### config.mk
export PLATFORM = asap7
export DESIGN_NAME = robot_position_tracker
export DESIGN_NICKNAME = d
export VERILOG_FILES = /design/src/rtl/robot_position_tracker.sv
export SDC_FILE = /design/constraint.sdc
export NUM_CORES = 1
export LEC_CHECK = 0
export ABC_CLOCK_PERIOD_IN_PS = 625
export BUFFER_PORTS_ARGS = -buffer_cell BUFx2_ASAP7_75t_R
export CORE_MARGIN = 1.2
export CORE_UTILIZATION = 35
export CORNER = BC
export DETAILED_ROUTE_END_ITERATION = 16
export PLACE_DENSITY_LB_ADDON = 0.3
export SYNTH_ARGS = -nofsm -noshare
export SYNTH_HDL_FRONTEND = slang
export SYNTH_SLANG_ARGS = --single-unit
### constraint.sdc
# times in ps, capacitances in fF
create_clock -name clock_50 -period 625 [get_ports clock_50]
set_clock_uncertainty 15 [all_clocks]
set_input_delay 93.75 -clock clock_50 [delete_from_list [all_inputs] [get_ports clock_50]]
set_output_delay 93.75 -clock clock_50 [all_outputs]
set_load 1 [all_outputs]
### src/rtl/robot_position_tracker.sv
// Robot position tracker: world-side responder to the robot controller.
// Holds the robot pose, executes move commands and re-senses the head and
// left walls from the map ROM after every command.
module robot_position_tracker #(
  parameter int         ROWS         = 10,
  parameter int         COLS         = 20,
  parameter int         START_ROW    = 1,
  parameter int         START_COL    = 1,
  parameter logic [1:0] START_ORIENT = 2'b00
) (
  input  logic        clock_50,
  input  logic        reset_key,
  input  logic        cmd_valid,
  input  logic [1:0]  cmd_code,
  output logic        cmd_ready,
  output logic        cmd_done,
  output logic        collision,
  output logic        map_rd_en,
  output logic [5:0]  map_rd_row,
  output logic [5:0]  map_rd_col,
  input  logic        map_wall,
  output logic [5:0]  robot_row,
  output logic [5:0]  robot_column,
  output logic [1:0]  robot_orientation,
  output logic        head_blocked,
  output logic        left_blocked,
  output logic        sensors_valid,
  output logic [15:0] move_count
);

  localparam logic [5:0] ROW_MAX = 6'(ROWS);
  localparam logic [5:0] COL_MAX = 6'(COLS);

  localparam logic [1:0] OR_N = 2'b00;
  localparam logic [1:0] OR_S = 2'b01;
  localparam logic [1:0] OR_E = 2'b10;
  localparam logic [1:0] OR_W = 2'b11;

  localparam logic [1:0] CMD_FWD   = 2'b00;
  localparam logic [1:0] CMD_LEFT  = 2'b01;
  localparam logic [1:0] CMD_RIGHT = 2'b10;

  typedef enum logic [2:0] {
    Q_HEAD = 3'd0,
    W_HEAD = 3'd1,
    Q_LEFT = 3'd2,
    W_LEFT = 3'd3,
    READY  = 3'd4
  } state_t;

  state_t     state, state_nxt;
  logic [1:0] look_dir;
  logic [5:0] nb_row, nb_col;
  logic       nb_oob;
  logic       accept;

  function automatic logic [1:0] left_of(input logic [1:0] o);
    case (o)
      OR_N:    return OR_W;
      OR_W:    return OR_S;
      OR_S:    return OR_E;
      default: return OR_N;
    endcase
  endfunction

  function automatic logic [1:0] right_of(input logic [1:0] o);
    case (o)
      OR_N:    return OR_E;
      OR_E:    return OR_S;
      OR_S:    return OR_W;
      default: return OR_N;
    endcase
  endfunction

  function automatic logic [15:0] sat_inc(input logic [15:0] v);
    return (v == 16'hFFFF) ? v : v + 16'd1;
  endfunction

  assign accept = cmd_ready & cmd_valid;

  // Neighbour cell: left-hand cell while sensing the left wall, otherwise the cell ahead
  always_comb begin
    look_dir = robot_orientation;
    if (state == Q_LEFT || state == W_LEFT)
      look_dir = left_of(robot_orientation);
    nb_row = robot_row;
    nb_col = robot_column;
    case (look_dir)
      OR_N:    nb_row = robot_row - 6'd1;
      OR_S:    nb_row = robot_row + 6'd1;
      OR_E:    nb_col = robot_column + 6'd1;
      default: nb_col = robot_column - 6'd1;
    endcase
    nb_oob = (nb_row == 6'd0) || (nb_row > ROW_MAX) ||
             (nb_col == 6'd0) || (nb_col > COL_MAX);
  end

  // State register
  always_ff @(posedge clock_50 or negedge reset_key) begin
    if (!reset_key) state <= Q_HEAD;
    else            state <= state_nxt;
  end

  // Next-state: fixed four-cycle sense sequence, then wait for a command
  always_comb begin
    state_nxt = state;
    case (state)
      Q_HEAD:  state_nxt = W_HEAD;
      W_HEAD:  state_nxt = Q_LEFT;
      Q_LEFT:  state_nxt = W_LEFT;
      W_LEFT:  state_nxt = READY;
      READY:   state_nxt = accept ? Q_HEAD : READY;
      default: state_nxt = Q_HEAD;
    endcase
  end

  // Outputs: map reads only for in-map neighbours; suppressed while reset is held
  always_comb begin
    cmd_ready     = (state == READY);
    sensors_valid = (state == READY);
    map_rd_en     = 1'b0;
    map_rd_row    = 6'd0;
    map_rd_col    = 6'd0;
    if (reset_key && (state == Q_HEAD || state == Q_LEFT) && !nb_oob) begin
      map_rd_en  = 1'b1;
      map_rd_row = nb_row;
      map_rd_col = nb_col;
    end
  end

  // Sensor registers: forced blocked off-map, otherwise loaded from the map data
  always_ff @(posedge clock_50 or negedge reset_key) begin
    if (!reset_key) begin
      head_blocked <= 1'b1;
      left_blocked <= 1'b1;
    end else begin
      case (state)
        Q_HEAD:  if (nb_oob)  head_blocked <= 1'b1;
        W_HEAD:  if (!nb_oob) head_blocked <= map_wall;
        Q_LEFT:  if (nb_oob)  left_blocked <= 1'b1;
        W_LEFT:  if (!nb_oob) left_blocked <= map_wall;
        default: ;
      endcase
    end
  end

  // Pose update and completion pulses on command acceptance
  always_ff @(posedge clock_50 or negedge reset_key) begin
    if (!reset_key) begin
      robot_row         <= 6'(START_ROW);
      robot_column      <= 6'(START_COL);
      robot_orientation <= START_ORIENT;
      move_count        <= 16'd0;
      cmd_done          <= 1'b0;
      collision         <= 1'b0;
    end else begin
      cmd_done  <= accept;
      collision <= 1'b0;
      if (accept) begin
        case (cmd_code)
          CMD_FWD: begin
            if (head_blocked) begin
              collision <= 1'b1;
            end else begin
              robot_row    <= nb_row;
              robot_column <= nb_col;
              move_count   <= sat_inc(move_count);
            end
          end
          CMD_LEFT:  robot_orientation <= left_of(robot_orientation);
          CMD_RIGHT: robot_orientation <= right_of(robot_orientation);
          default:   ;
        endcase
      end
    end
  end

endmodule

==> metrics.md, run 1 <==
| Metric | Value |
|---|---|
| Switching Fraction | `44.6%` |
| CP dominant cell by count | `AO21x1` |
| WL/cell | `1.82 um` |
| Layout cell share with drive strength beyond 1 | `37.0%` |
| H-tree levels | `2` |
| Seq pwr share | `~28%` |
| Power Dens Cells | `10,200 nW/um^2` |
| Max-slew violations | `0` |
| Hold Vio Cnt, Final | `0` |
| RSZ-0062 raised after global routing | `false` |
| Max FO, Critical Path | `12` |
| Setup Viol. Count Final | `0` |
| Storage cell area | `14.0 um^2` |
| Critical path's slowest cell | `DFFASRHQNx1` |
| Gate power share | `58.2%` |
| Drt initial violations | `between 70 and 80` |
| Worst EP arrival | `491 ps` |
| Synth Flop Type | `DFFASRHQNx1` |
| Post-synth ARST share | `100%` |
| DIE AREA | `172 um^2` |
| Worst setup EP type | `output port` |
| Routed WL | `832 um` |
| IO Port Bufs | `51` |
| Post-place setup slack | `75.2 ps` |
| R2r setup slk | `192 ps` |
| Post-layout util | `41.9%` |
| Psw | `0.213 mW` |
| Std-Cell Core Area | `112 um^2` |
| Worst skew pair latency | `43 ps` |
| Aggregate global routing overflow | `0` |
| Initial core utilization | `35.8%` |
| # fillers | `roughly 610` |
| CTS max path bufs | `2` |
| Total CTS buffers | `5` |
| TritonRoute pass-1 iters | `3` |
| Final setup margin | `25.1 ps` |
| Layout net count | `385` |
| Max Clk Rate | `1670 MHz` |
| # diodes | `0` |
| CP startpoint kind | `flop` |
| Crit path required time | `between 500 and 600 ps` |
| Period utilization | `between 90% and 100%` |
| Die height | `13.1 um` |
| Reg clk slew, reported paths | `between 15 and 20 ps` |
| Routed vias/inst | `around 6.4` |
| Antenna Nets Post-Route | `0` |
| Crit-path cells | `INVx1 -> OR4x1 -> NAND2x1 -> INVx1 -> FAx1 -> XNOR2x2 -> AND4x1 -> AO21x1 -> XNOR2x2 -> AO21x1 -> AO21x1 -> AND5x2 -> AND3x1 -> OA211x2 -> BUFx2` |
| Gr usage total | `6.03%` |
| Most common cell in the synthesized netlist | `INVx1` |
| Synthesized area per cell | `between 0.1 and 0.15 um^2` |
| Final Wtd Congestion | `0.542` |
| Setup_tns | `0 ps` |
| CTS Hold Bufs | `0` |
| Seq/Total Area, Yosys | `35.0%` |
| Area Overhead vs Synth | `16.9%` |
| Multi-input logic area | `about 22 um^2` |
| Placed Area | `46.0 um^2` |
| Netlist cell types | `43` |
| Synth top area share | `35.0%` |
| Pleak | `28.0 nW` |
| Post-Syn Area | `between 40 and 50 um^2` |
| Commonest cells in the synthesized netlist | `INVx1, DFFASRHQNx1, XNOR2x2` |
| Vias in the first global route | `roughly 2,700` |
| #FFs+latches synth | `37` |
| Max_cap viols | `0` |
| Root buffer selected by CTS | `BUFx4` |
| Total internal power | `about 0.26 mW` |
| Leading cell types by total area after synthesis | `DFFASRHQNx1, XNOR2x2, AND2x2` |
| Post-CTS Resized | `0` |
| Clock group share of total power | `14.0%` |
| Die X | `13.1 um` |
| Final non-filler cell area | `46.9 um^2` |
| Worst Hold Slack | `27.1 ps` |
| Period minus WS final | `approximately 600 ps` |
| Ys Warns | `1` |
| Critical path type | `flop to output port` |
| Sink Count | `37` |
| Run status | `finished clean` |
| Post-CTS setup buffer count | `0` |
| Worst-margin pin slew | `134 ps` |
| Area leader, netlist | `DFFASRHQNx1` |
| Hpwl dp | `630 um` |
| Io pins | `55` |
| Maximum vdd drop | `2230 uV` |
| CP max stage delay | `70 ps` |
| CTS tree | `built` |
| Hold Path Class | `flop to flop` |
| Pin count of the biggest net entering global routing | `39` |
| Vias | `2,929` |
| First-pass GRT wire length | `roughly 1.3 mm` |
| Rows | `39` |
| Slew margin rel. | `58.3%` |
| Cells after Synth | `298` |
| # DRC | `0` |
-- per-layer routing --
layer  up-vias  wire, um  global-route usage [%]
M1        1112         -                       -
M2        1612       326                    13.7
M3         171       391                    11.8
M4          34        79                    2.08
M5           0        36                    1.97
M6           0         0                       0
M7           -         0                       0
-- logic make-up after synthesis --
kind of cell               share of synthesized area [%]
DFF                                                 35.0
buffers and inverters                               10.3
adders and majority gates                           1.02
other                                              0.218
and+or+nand+nor                                     26.1
xor gates and xnor gates                            12.4
AOI/OAI and AO/OA                                   15.0
-- worst max-delay path, delay by kind of cell, from the launching register on --
family,cells,cell delay (ps)
AND/OR/NAND/NOR,5,138
AO/OA/AOI/OAI,4,83
flip-flops,1,70
XOR/XNOR,2,59
buffers and inverters,3,57
adder cells (fa/ha/maj),1,35
-- power groups by stage --
stage               Sequential [mW]  Clock [mW]  Combinational (mW)
finish                        0.133      0.0670               0.278
global route                  0.134      0.0713               0.290
CTS                           0.132      0.0692               0.279
detailed placement            0.135           0               0.278
global placement              0.134           0               0.276
floorplan                     0.107           0               0.283
-- state kept, by name, summed over array words and instances (netlist names), 2 cells and up --
| signal | cells |
|---|---|
| move_count | 16 |
| robot_column | 6 |
| robot_orientation | 2 |
| robot_row | 6 |
| state | 3 |
-- layout make-up --
cell class	count	area share, %
clock buffers	6	1.59
clock inverters	2	0.404
inverters	47	4.97
multi-input cells	195	46.6
flip-flops and latches	37	29.9
well taps	78	4.85
tie cells	40	3.73
repair buffers	51	7.93
-- cells in the final DEF (no fill, tap or decap), types with 9 or more instances in the layout --
cell / synthesis / routed
INVx1: 42 / 42
OR4x1: 10 / 10
OR3x1: 18 / 18
TIEHIx1: 1 / 37
AND2x2: 21 / 21
XNOR2x2: 27 / 27
AO21x1: 16 / 16
DFFASRHQNx1: 37 / 37
NAND2x1: 14 / 14
AND3x1: 11 / 11
BUFx2: 12 / 51
OAI21x1: 9 / 9
AND4x1: 12 / 12
-- final timing paths --
path,startpoint,endpoint,depth (start not counted)
setup / recovery,state[2]$_DFF_PN0_,map_rd_row[1],15
hold / removal,move_count[15]$_DFFE_PN0P_,move_count[15]$_DFFE_PN0P_,1
setup reg to reg,state[2]$_DFF_PN0_,head_blocked$_DFFE_PN1P_,14
hold reg to reg,move_count[15]$_DFFE_PN0P_,move_count[15]$_DFFE_PN0P_,1
max in group asynchronous,reset_key,robot_column[0]$_DFFE_PN1P_,1
min in group asynchronous,reset_key,move_count[6]$_DFFE_PN0P_,1
-- metrics by stage --
stage / power (mW) / instances
3_3_place_gp: 0.411 / 448
3_5_place_dp: 0.412 / 448
6_report: 0.477 / 456
4_1_cts: 0.480 / 456
5_1_grt: 0.496 / 456
2_1_floorplan: 0.390 / 336
(Power assumes the default switching activity.)
==> inputs of run 2 (changes only) <==
--- a/config.mk
+++ b/config.mk
@@ -5,12 +5,13 @@
 export SDC_FILE = /design/constraint.sdc
 export NUM_CORES = 1
 export LEC_CHECK = 0
-export ABC_CLOCK_PERIOD_IN_PS = 625
+export ABC_CLOCK_PERIOD_IN_PS = 730
 export BUFFER_PORTS_ARGS = -buffer_cell BUFx2_ASAP7_75t_R
-export CORE_MARGIN = 1.2
+export CORE_MARGIN = 1
 export CORE_UTILIZATION = 35
 export CORNER = BC
 export DETAILED_ROUTE_END_ITERATION = 16
+export HOLD_SLACK_MARGIN = 8.0
 export PLACE_DENSITY_LB_ADDON = 0.3
 export SYNTH_ARGS = -nofsm -noshare
 export SYNTH_HDL_FRONTEND = slang
==> constraint.sdc (replaced) <==
# times in ps, capacitances in fF
create_clock -name clock_50 -period 730 [get_ports clock_50]
set_clock_uncertainty 15 [all_clocks]
set_input_delay 109.5 -clock clock_50 [delete_from_list [all_inputs] [get_ports clock_50]]
set_output_delay 109.5 -clock clock_50 [all_outputs]
set_load 1 [all_outputs]
==> run 2 against run 1 <==
Effect of this change:
- critical path depth unchanged
- largest power group unchanged
- combinational power decreased by 14%
- setup slack improved by 89 ps
- global-route usage about the same
- flip-flop and latch count unchanged
- clock power decreased by 14%
- non-clock buffer count unchanged
- critical path type unchanged
- die area decreased by 6.0%
- utilization unchanged
- total power decreased by 14%
- sequential power decreased by 14%
==> metrics.md, run 2 (same netlist as run 1, synthesis figures left out) <==
| Metric | Value |
|---|---|
| Run status | `finished clean` |
| Die X | `12.7 um (-3.1%)` |
| Placed Area | `46.0 um^2 (unchanged)` |
| Critical path type | `flop to output port` |
| CP startpoint kind | `flop` |
| Area Overhead vs Synth | `16.9% (unchanged)` |
| Worst R2R Start | `state[2]$_DFF_PN0_` |
| Largest register FFs | `16 (unchanged)` |
| Power Dens Cells | `8720 nW/um^2 (-14%)` |
| Gr usage total | `6.00% (-0.028 points)` |
| Final Wtd Congestion | `0.545 (+0.50%)` |
| Post-CTS setup buffer count | `0 (unchanged)` |
| Initial core utilization | `35.8% (unchanged)` |
| Die height | `12.7 um (-3.1%)` |
| CTS Hold Bufs | `0 (unchanged)` |
| Max-slew violations | `0 (unchanged)` |
| Reg2Reg Depth | `14 (unchanged)` |
| Period utilization | `84.3%` |
| Layout cell share with drive strength beyond 1 | `37.0% (unchanged)` |
| Setup_tns | `0 ps (unchanged)` |
| Io pins | `55 (unchanged)` |
| Largest Register | `move_count` |
| Routed vias/inst | `6.46 (+0.65%)` |
| Worst-margin pin slew | `136 ps (+2.50 ps)` |
| R2r endpoint | `left_blocked$_DFFE_PN1P_` |
| Aggregate global routing overflow | `0 (unchanged)` |
| CTS tree | `built` |
| Root buffer selected by CTS | `BUFx4` |
| Period minus WS final | `616 ps` |
| Setup Viol. Count Final | `0 (unchanged)` |
| WL/cell | `1.75 um (-3.8%)` |
| H-tree levels | `2 (unchanged)` |
| Crit-path cells | `INVx1 -> OR4x1 -> NAND2x1 -> INVx1 -> FAx1 -> XNOR2x2 -> AND4x1 -> AO21x1 -> XNOR2x2 -> AO21x1 -> AO21x1 -> AND5x2 -> AND3x1 -> OA211x2 -> BUFx2` |
| Largest regs | `move_count x16, robot_column x6, robot_row x6` |
| Slew margin rel. | `57.5% (-0.78 points)` |
| Post-layout util | `41.9% (unchanged)` |
| Worst setup EP type | `output port` |
| Worst Path Buf+Inv | `3 (unchanged)` |
| Hold Path Depth | `1 (unchanged)` |
| Max_cap viols | `0 (unchanged)` |
| Post-place setup slack | `164 ps (+89.2 ps)` |
| IO Port Bufs | `51 (unchanged)` |
| Worst EP arrival | `491 ps (about the same)` |
| Pin count of the biggest net entering global routing | `39 (unchanged)` |
| Maximum vdd drop | `1870 uV (-16%)` |
| Sink Count | `37 (unchanged)` |
| Total CTS buffers | `5 (unchanged)` |
| Most frequent cells in the layout | `BUFx2, INVx1, DFFASRHQNx1, TIEHIx1, XNOR2x2` |
| Vias | `2,948 (+0.65%)` |
| Crit path capture | `map_rd_row[1]` |
| Reg clk slew, reported paths | `19 ps (about the same)` |
| Final setup margin | `114 ps (+89.2 ps)` |
| CTS max path bufs | `2 (unchanged)` |
| Std-Cell Core Area | `112 um^2 (unchanged)` |
| # diodes | `0 (unchanged)` |
| Commonest non-fill, non-tap cell in the layout | `BUFx2` |
| Worst skew pair latency | `42 ps (about the same)` |
| Max Clk Rate | `1620 MHz` |
| Final non-filler cell area | `46.9 um^2 (unchanged)` |
| Post-CTS Resized | `0 (unchanged)` |
| Hold Path Class | `flop to flop` |
| CP Depth | `15 (unchanged)` |
| Critical path's slowest cell | `DFFASRHQNx1` |
| Rows | `39 (unchanged)` |
| Worst Hold Slack | `27.2 ps (+0.0843 ps)` |
| RSZ-0062 raised after global routing | `false` |
| TritonRoute pass-1 iters | `2 (-1)` |
| Routed WL | `800 um (-3.8%)` |
| R2r setup slk | `297 ps (+104 ps)` |
| Antenna Nets Post-Route | `0 (unchanged)` |
| Pleak | `28.0 nW (unchanged)` |
| Vias in the first global route | `2,740 (+3.0%)` |
| Crit path required time | `606 ps (+89 ps)` |
| Layout net count | `385 (unchanged)` |
| Drt initial violations | `92 (+28%)` |
| CP max stage delay | `69 ps (about the same)` |
| First-pass GRT wire length | `1.29 mm (-2.1%)` |
| Hpwl dp | `616 um (-2.2%)` |
| Hold Vio Cnt, Final | `0 (unchanged)` |
| CP dominant cell by count | `AO21x1` |
| Max FO, Critical Path | `12 (unchanged)` |
| Setup crit start | `state[2]$_DFF_PN0_` |
| CP top delay family | `simple AND/OR/NAND/NOR gates` |
| # DRC | `0 (unchanged)` |
| DIE AREA | `161 um^2 (-6.0%)` |
==> run 2: cell counts in the layout (fill, tap and decap cells not counted) <==
Identical to the previous run, type by type.
==> run 2: layout make-up <==
class                      count  area (um^2)
tap                           78         2.27
sequential                    37         14.0
clock inverter                 2        0.190
multi-input combinational    195         21.9
timing repair buffer          51         3.72
tie                           40         1.75
clock buffer                   6        0.744
inverter                      47         2.33
fill                         607         65.1
==> run 2: worst min-delay path by stage <==
stage,start,endpoint,slack [ps]
CTS,head_blocked$_DFFE_PN1P_,collision$_DFF_PN0_,27
global placement,move_count[15]$_DFFE_PN0P_,move_count[15]$_DFFE_PN0P_,27
floorplan,head_blocked$_DFFE_PN1P_,collision$_DFF_PN0_,25
detailed placement,head_blocked$_DFFE_PN1P_,collision$_DFF_PN0_,27
finish,head_blocked$_DFFE_PN1P_,collision$_DFF_PN0_,27
global route,move_count[15]$_DFFE_PN0P_,move_count[15]$_DFFE_PN0P_,29
==> run 2: through the flow <==
step | total power, mW | instances
floorplan | 0.334 | 336
global placement | 0.351 | 448
detailed placement | 0.352 | 448
CTS | 0.410 | 456
global route | 0.425 | 456
finish | 0.409 | 456
==> run 2: worst register-to-register path, stage by stage (launching register included) <==
cell and delay, ps:
DFFASRHQNx1 69, INVx1 32, OR4x1 39, NAND2x1 20
INVx1 12, FAx1 35, XNOR2x2 31, AND4x1 23
AO21x1 14, XNOR2x2 29, AO21x1 17, AO21x1 15
AND5x2 28, OR3x1 24, OA211x2 27
==> run 2: metal layers <==
layer | vias to the layer above | global-route usage [%] | part of all wire [%] | wire, um
M1 | 1113 | - | - | -
M3 | 150 | 12.3 | 48 | 383
M7 | - | 0 | 0 | 0
M2 | 1652 | 13.5 | 41 | 328
M4 | 33 | 2.08 | 7.9 | 63
M6 | 0 | 0 | 0 | 0
M5 | 0 | 1.51 | 3.0 | 24
==> run 2: report_power, final <==
group	switching, mW	internal [mW]
sequential	0.0333	0.0804
clock	0.0300	0.0277
combinational	0.119	0.118
total	0.183	0.226
==> inputs of run 3 (changes only) <==
--- a/config.mk
+++ b/config.mk
@@ -5,7 +5,7 @@
 export SDC_FILE = /design/constraint.sdc
 export NUM_CORES = 1
 export LEC_CHECK = 0
-export ABC_CLOCK_PERIOD_IN_PS = 730
+export ABC_CLOCK_PERIOD_IN_PS = 580
 export BUFFER_PORTS_ARGS = -buffer_cell BUFx2_ASAP7_75t_R
 export CORE_MARGIN = 1
 export CORE_UTILIZATION = 35
==> constraint.sdc (replaced) <==
# times in ps, capacitances in fF
create_clock -name clock_50 -period 580 [get_ports clock_50]
set_clock_uncertainty 15 [all_clocks]
set_input_delay 87 -clock clock_50 [delete_from_list [all_inputs] [get_ports clock_50]]
set_output_delay 87 -clock clock_50 [all_outputs]
set_load 1 [all_outputs]
==> run 3 against run 2 <==
Effect of this change:
- combinational power up 38%
- design area up 1.6%
- global-route usage rose by 0.14 points
- register-to-register slack got worse by 110 ps
- die area unchanged
- sequential power rose by 11%
- flip-flop and latch count is the same
- largest cell class unchanged
- routed wire length rose by 2.3%
- worst hold slack improved by 1.6 ps
==> metrics.md, run 3 (same netlist as run 1, synthesis figures left out) <==
| Metric | Value |
|---|---|
| Initial core utilization | `35.8% (unchanged)` |
| Critical path type | `flop to output port` |
| Area Overhead vs Synth | `18.7%` |
| M2 GRT Util | `14.4% (+0.88 points)` |
| DIE AREA | `161 um^2 (unchanged)` |
| Worst setup EP type | `output port` |
| Crit-path cells | `BUFx6f -> INVx11 -> OR4x1 -> NAND2x1 -> INVx1 -> FAx1 -> XNOR2x2 -> AND4x1 -> AO21x1 -> XNOR2x2 -> AO21x1 -> AO21x1 -> AND5x2 -> AND3x1 -> OA211x2 -> BUFx2` |
| Hpwl dp | `619 um (+0.44%)` |
| Drt initial violations | `63 (-32%)` |
| Crit path required time | `478 ps (-128 ps)` |
| Commonest non-fill, non-tap cell in the layout | `BUFx2` |
| Final Wtd Congestion | `0.536 (-1.6%)` |
| Multi-input logic area | `21.9 um^2 (unchanged)` |
| Psw | `0.232 mW (+27%)` |
| Worst EP arrival | `452 ps (-39 ps)` |
| Storage cell area | `14.0 um^2 (unchanged)` |
| Most used routing layer | `M2` |
| CP dominant cell by count | `AO21x1` |
| Hold Vio Cnt, Final | `0 (unchanged)` |
| Sink Count | `37 (unchanged)` |
| WL/cell | `1.77 um (+0.70%)` |
| Most frequent cells in the layout | `BUFx2, INVx1, DFFASRHQNx1, TIEHIx1, XNOR2x2` |
| Max_cap viols | `0 (unchanged)` |
| Clock group share of total power | `13.7% (-0.4 points)` |
| Slew margin rel. | `56.8% (-0.71 points)` |
| # DRC | `0 (unchanged)` |
| Worst-margin pin slew | `138 ps (+2.26 ps)` |
| Die height | `12.7 um (unchanged)` |
| Total CTS buffers | `5 (unchanged)` |
| Switching Fraction | `44.0% (-0.62 points)` |
| Maximum vdd drop | `2720 uV (+46%)` |
| Io pins | `55 (unchanged)` |
| Rows | `39 (unchanged)` |
| Run status | `finished clean` |
| Vias | `2,970 (+0.75%)` |
| Largest regs | `move_count x16, robot_column x6, robot_row x6` |
| Reg clk slew, reported paths | `20 ps (about the same)` |
| Gr usage total | `6.14% (+0.14 points)` |
| RSZ-0062 raised after global routing | `false` |
| Max FO, Critical Path | `10 (-2)` |
| Setup_tns | `0 ps (unchanged)` |
| Vias in the first global route | `2,665 (-2.7%)` |
| Layout cell share with drive strength beyond 1 | `38.2% (+1.1 points)` |
| Routed WL | `818 um (+2.3%)` |
| First-pass GRT wire length | `1.31 mm (+1.6%)` |
| CP startpoint kind | `flop` |
| M3 usage | `12.1% (-0.11 points)` |
| TritonRoute pass-1 iters | `4 (+2)` |
| Largest Register | `move_count` |
| Power Dens Cells | `11,100 nW/um^2 (+27%)` |
| IO Port Bufs | `51 (unchanged)` |
| Std-Cell Core Area | `112 um^2 (unchanged)` |
| Hold Path Class | `flop to flop` |
| Layout net count | `392 (+1.8%)` |
| Setup Viol. Count Final | `0 (unchanged)` |
| Aggregate global routing overflow | `0 (unchanged)` |
| Pleak | `28.6 nW (+2.4%)` |
| Max-slew violations | `0 (unchanged)` |
| # diodes | `0 (unchanged)` |
| Gate power share | `62.4% (+4.3 points)` |
| Final setup margin | `25.9 ps (-88.5 ps)` |
| Routed vias/inst | `6.41 (-0.78%)` |
| Die X | `12.7 um (unchanged)` |
| H-tree levels | `2 (unchanged)` |
| Post-layout util | `42.5% (+0.65 points)` |
| Placed Area | `46.1 um^2 (+0.38%)` |
| CTS max path bufs | `2 (unchanged)` |
| CP max stage delay | `44 ps (-25 ps)` |
| Total internal power | `0.295 mW (+30%)` |
| Final non-filler cell area | `47.6 um^2 (+1.6%)` |
| Antenna Nets Post-Route | `0 (unchanged)` |
| Period minus WS final | `554 ps` |
| Root buffer selected by CTS | `BUFx4` |
| # fillers | `597 (-1.6%)` |
| Largest register FFs | `16 (unchanged)` |
| Worst skew pair latency | `44 ps (about the same)` |
| Period utilization | `95.5%` |
| Seq pwr share | `23.9% (-3.9 points)` |
| Max Clk Rate | `1800 MHz` |
| Routing usage on M4 | `1.95% (-0.12 points)` |
| Post-place setup slack | `47.3 ps (-117 ps)` |
| Pin count of the biggest net entering global routing | `39 (unchanged)` |
| R2r setup slk | `183 ps (-114 ps)` |
| Critical path's slowest cell | `DFFASRHQNx1` |
| CTS tree | `built` |
[run 3: cell types whose count changed in the layout (fill, tap and decap cells not counted)]
cell	before	now
BUFx6f	0	2
BUFx3	0	5
[run 3: layout make-up]
class | count | area share [%]
multi-input combinational | 195 | 45.9
inverter | 47 | 4.90
clock buffer | 6 | 1.56
timing repair buffer | 58 | 9.34
sequential | 37 | 29.4
tap | 78 | 4.78
tie | 40 | 3.67
clock inverter | 2 | 0.398
[run 3: per-stage QoR]
stage	instances	hold WS [ps]	total power, mW
6_report	463	28.8	0.527
5_1_grt	463	30.3	0.548
4_1_cts	458	28.6	0.518
3_5_place_dp	450	28.4	0.446
3_3_place_gp	450	28.2	0.445
2_1_floorplan	336	25.5	0.420
[run 3: repair_timing]
item                       4_1_cts  5_1_grt
setup buffers                    0        5
setup endpoints to repair        0        9
hold buffers                     0        0
resized for setup                0        0
[run 3: worst paths after layout]
kind,start,end,cells after the start
max in group asynchronous,reset_key,robot_row[0]$_DFFE_PN1P_,1
setup reg to reg,robot_orientation[1]$_DFFE_PN0P_,head_blocked$_DFFE_PN1P_,15
min in group asynchronous,reset_key,move_count[8]$_DFFE_PN0P_,1
hold / removal,move_count[15]$_DFFE_PN0P_,move_count[15]$_DFFE_PN0P_,1
hold reg to reg,move_count[15]$_DFFE_PN0P_,move_count[15]$_DFFE_PN0P_,1
setup / recovery,robot_orientation[1]$_DFFE_PN0P_,map_rd_row[1],16
[run 3: layer usage]
layer	up-vias	routed length, um
M5	0	26
M6	0	0
M1	1126	-
M4	32	61
M2	1667	333
M3	145	397
M7	-	0
[run 3: worst max-delay path: cells and delay by family (launching register included)]
family / cells / cell delay (ps)
buffers and inverters: 4 / 52
XOR/XNOR: 2 / 59
flip-flops: 1 / 44
AO/OA/AOI/OAI: 4 / 83
AND/OR/NAND/NOR: 5 / 133
adder cells (fa/ha/maj): 1 / 34
[run 3: power by group through the flow]
stage,registers (mW),logic [mW],clock network (mW)
floorplan,0.115,0.305,0
global placement,0.140,0.306,0
detailed placement,0.140,0.306,0
CTS,0.137,0.307,0.0735
global route,0.127,0.344,0.0765
finish,0.126,0.329,0.0723
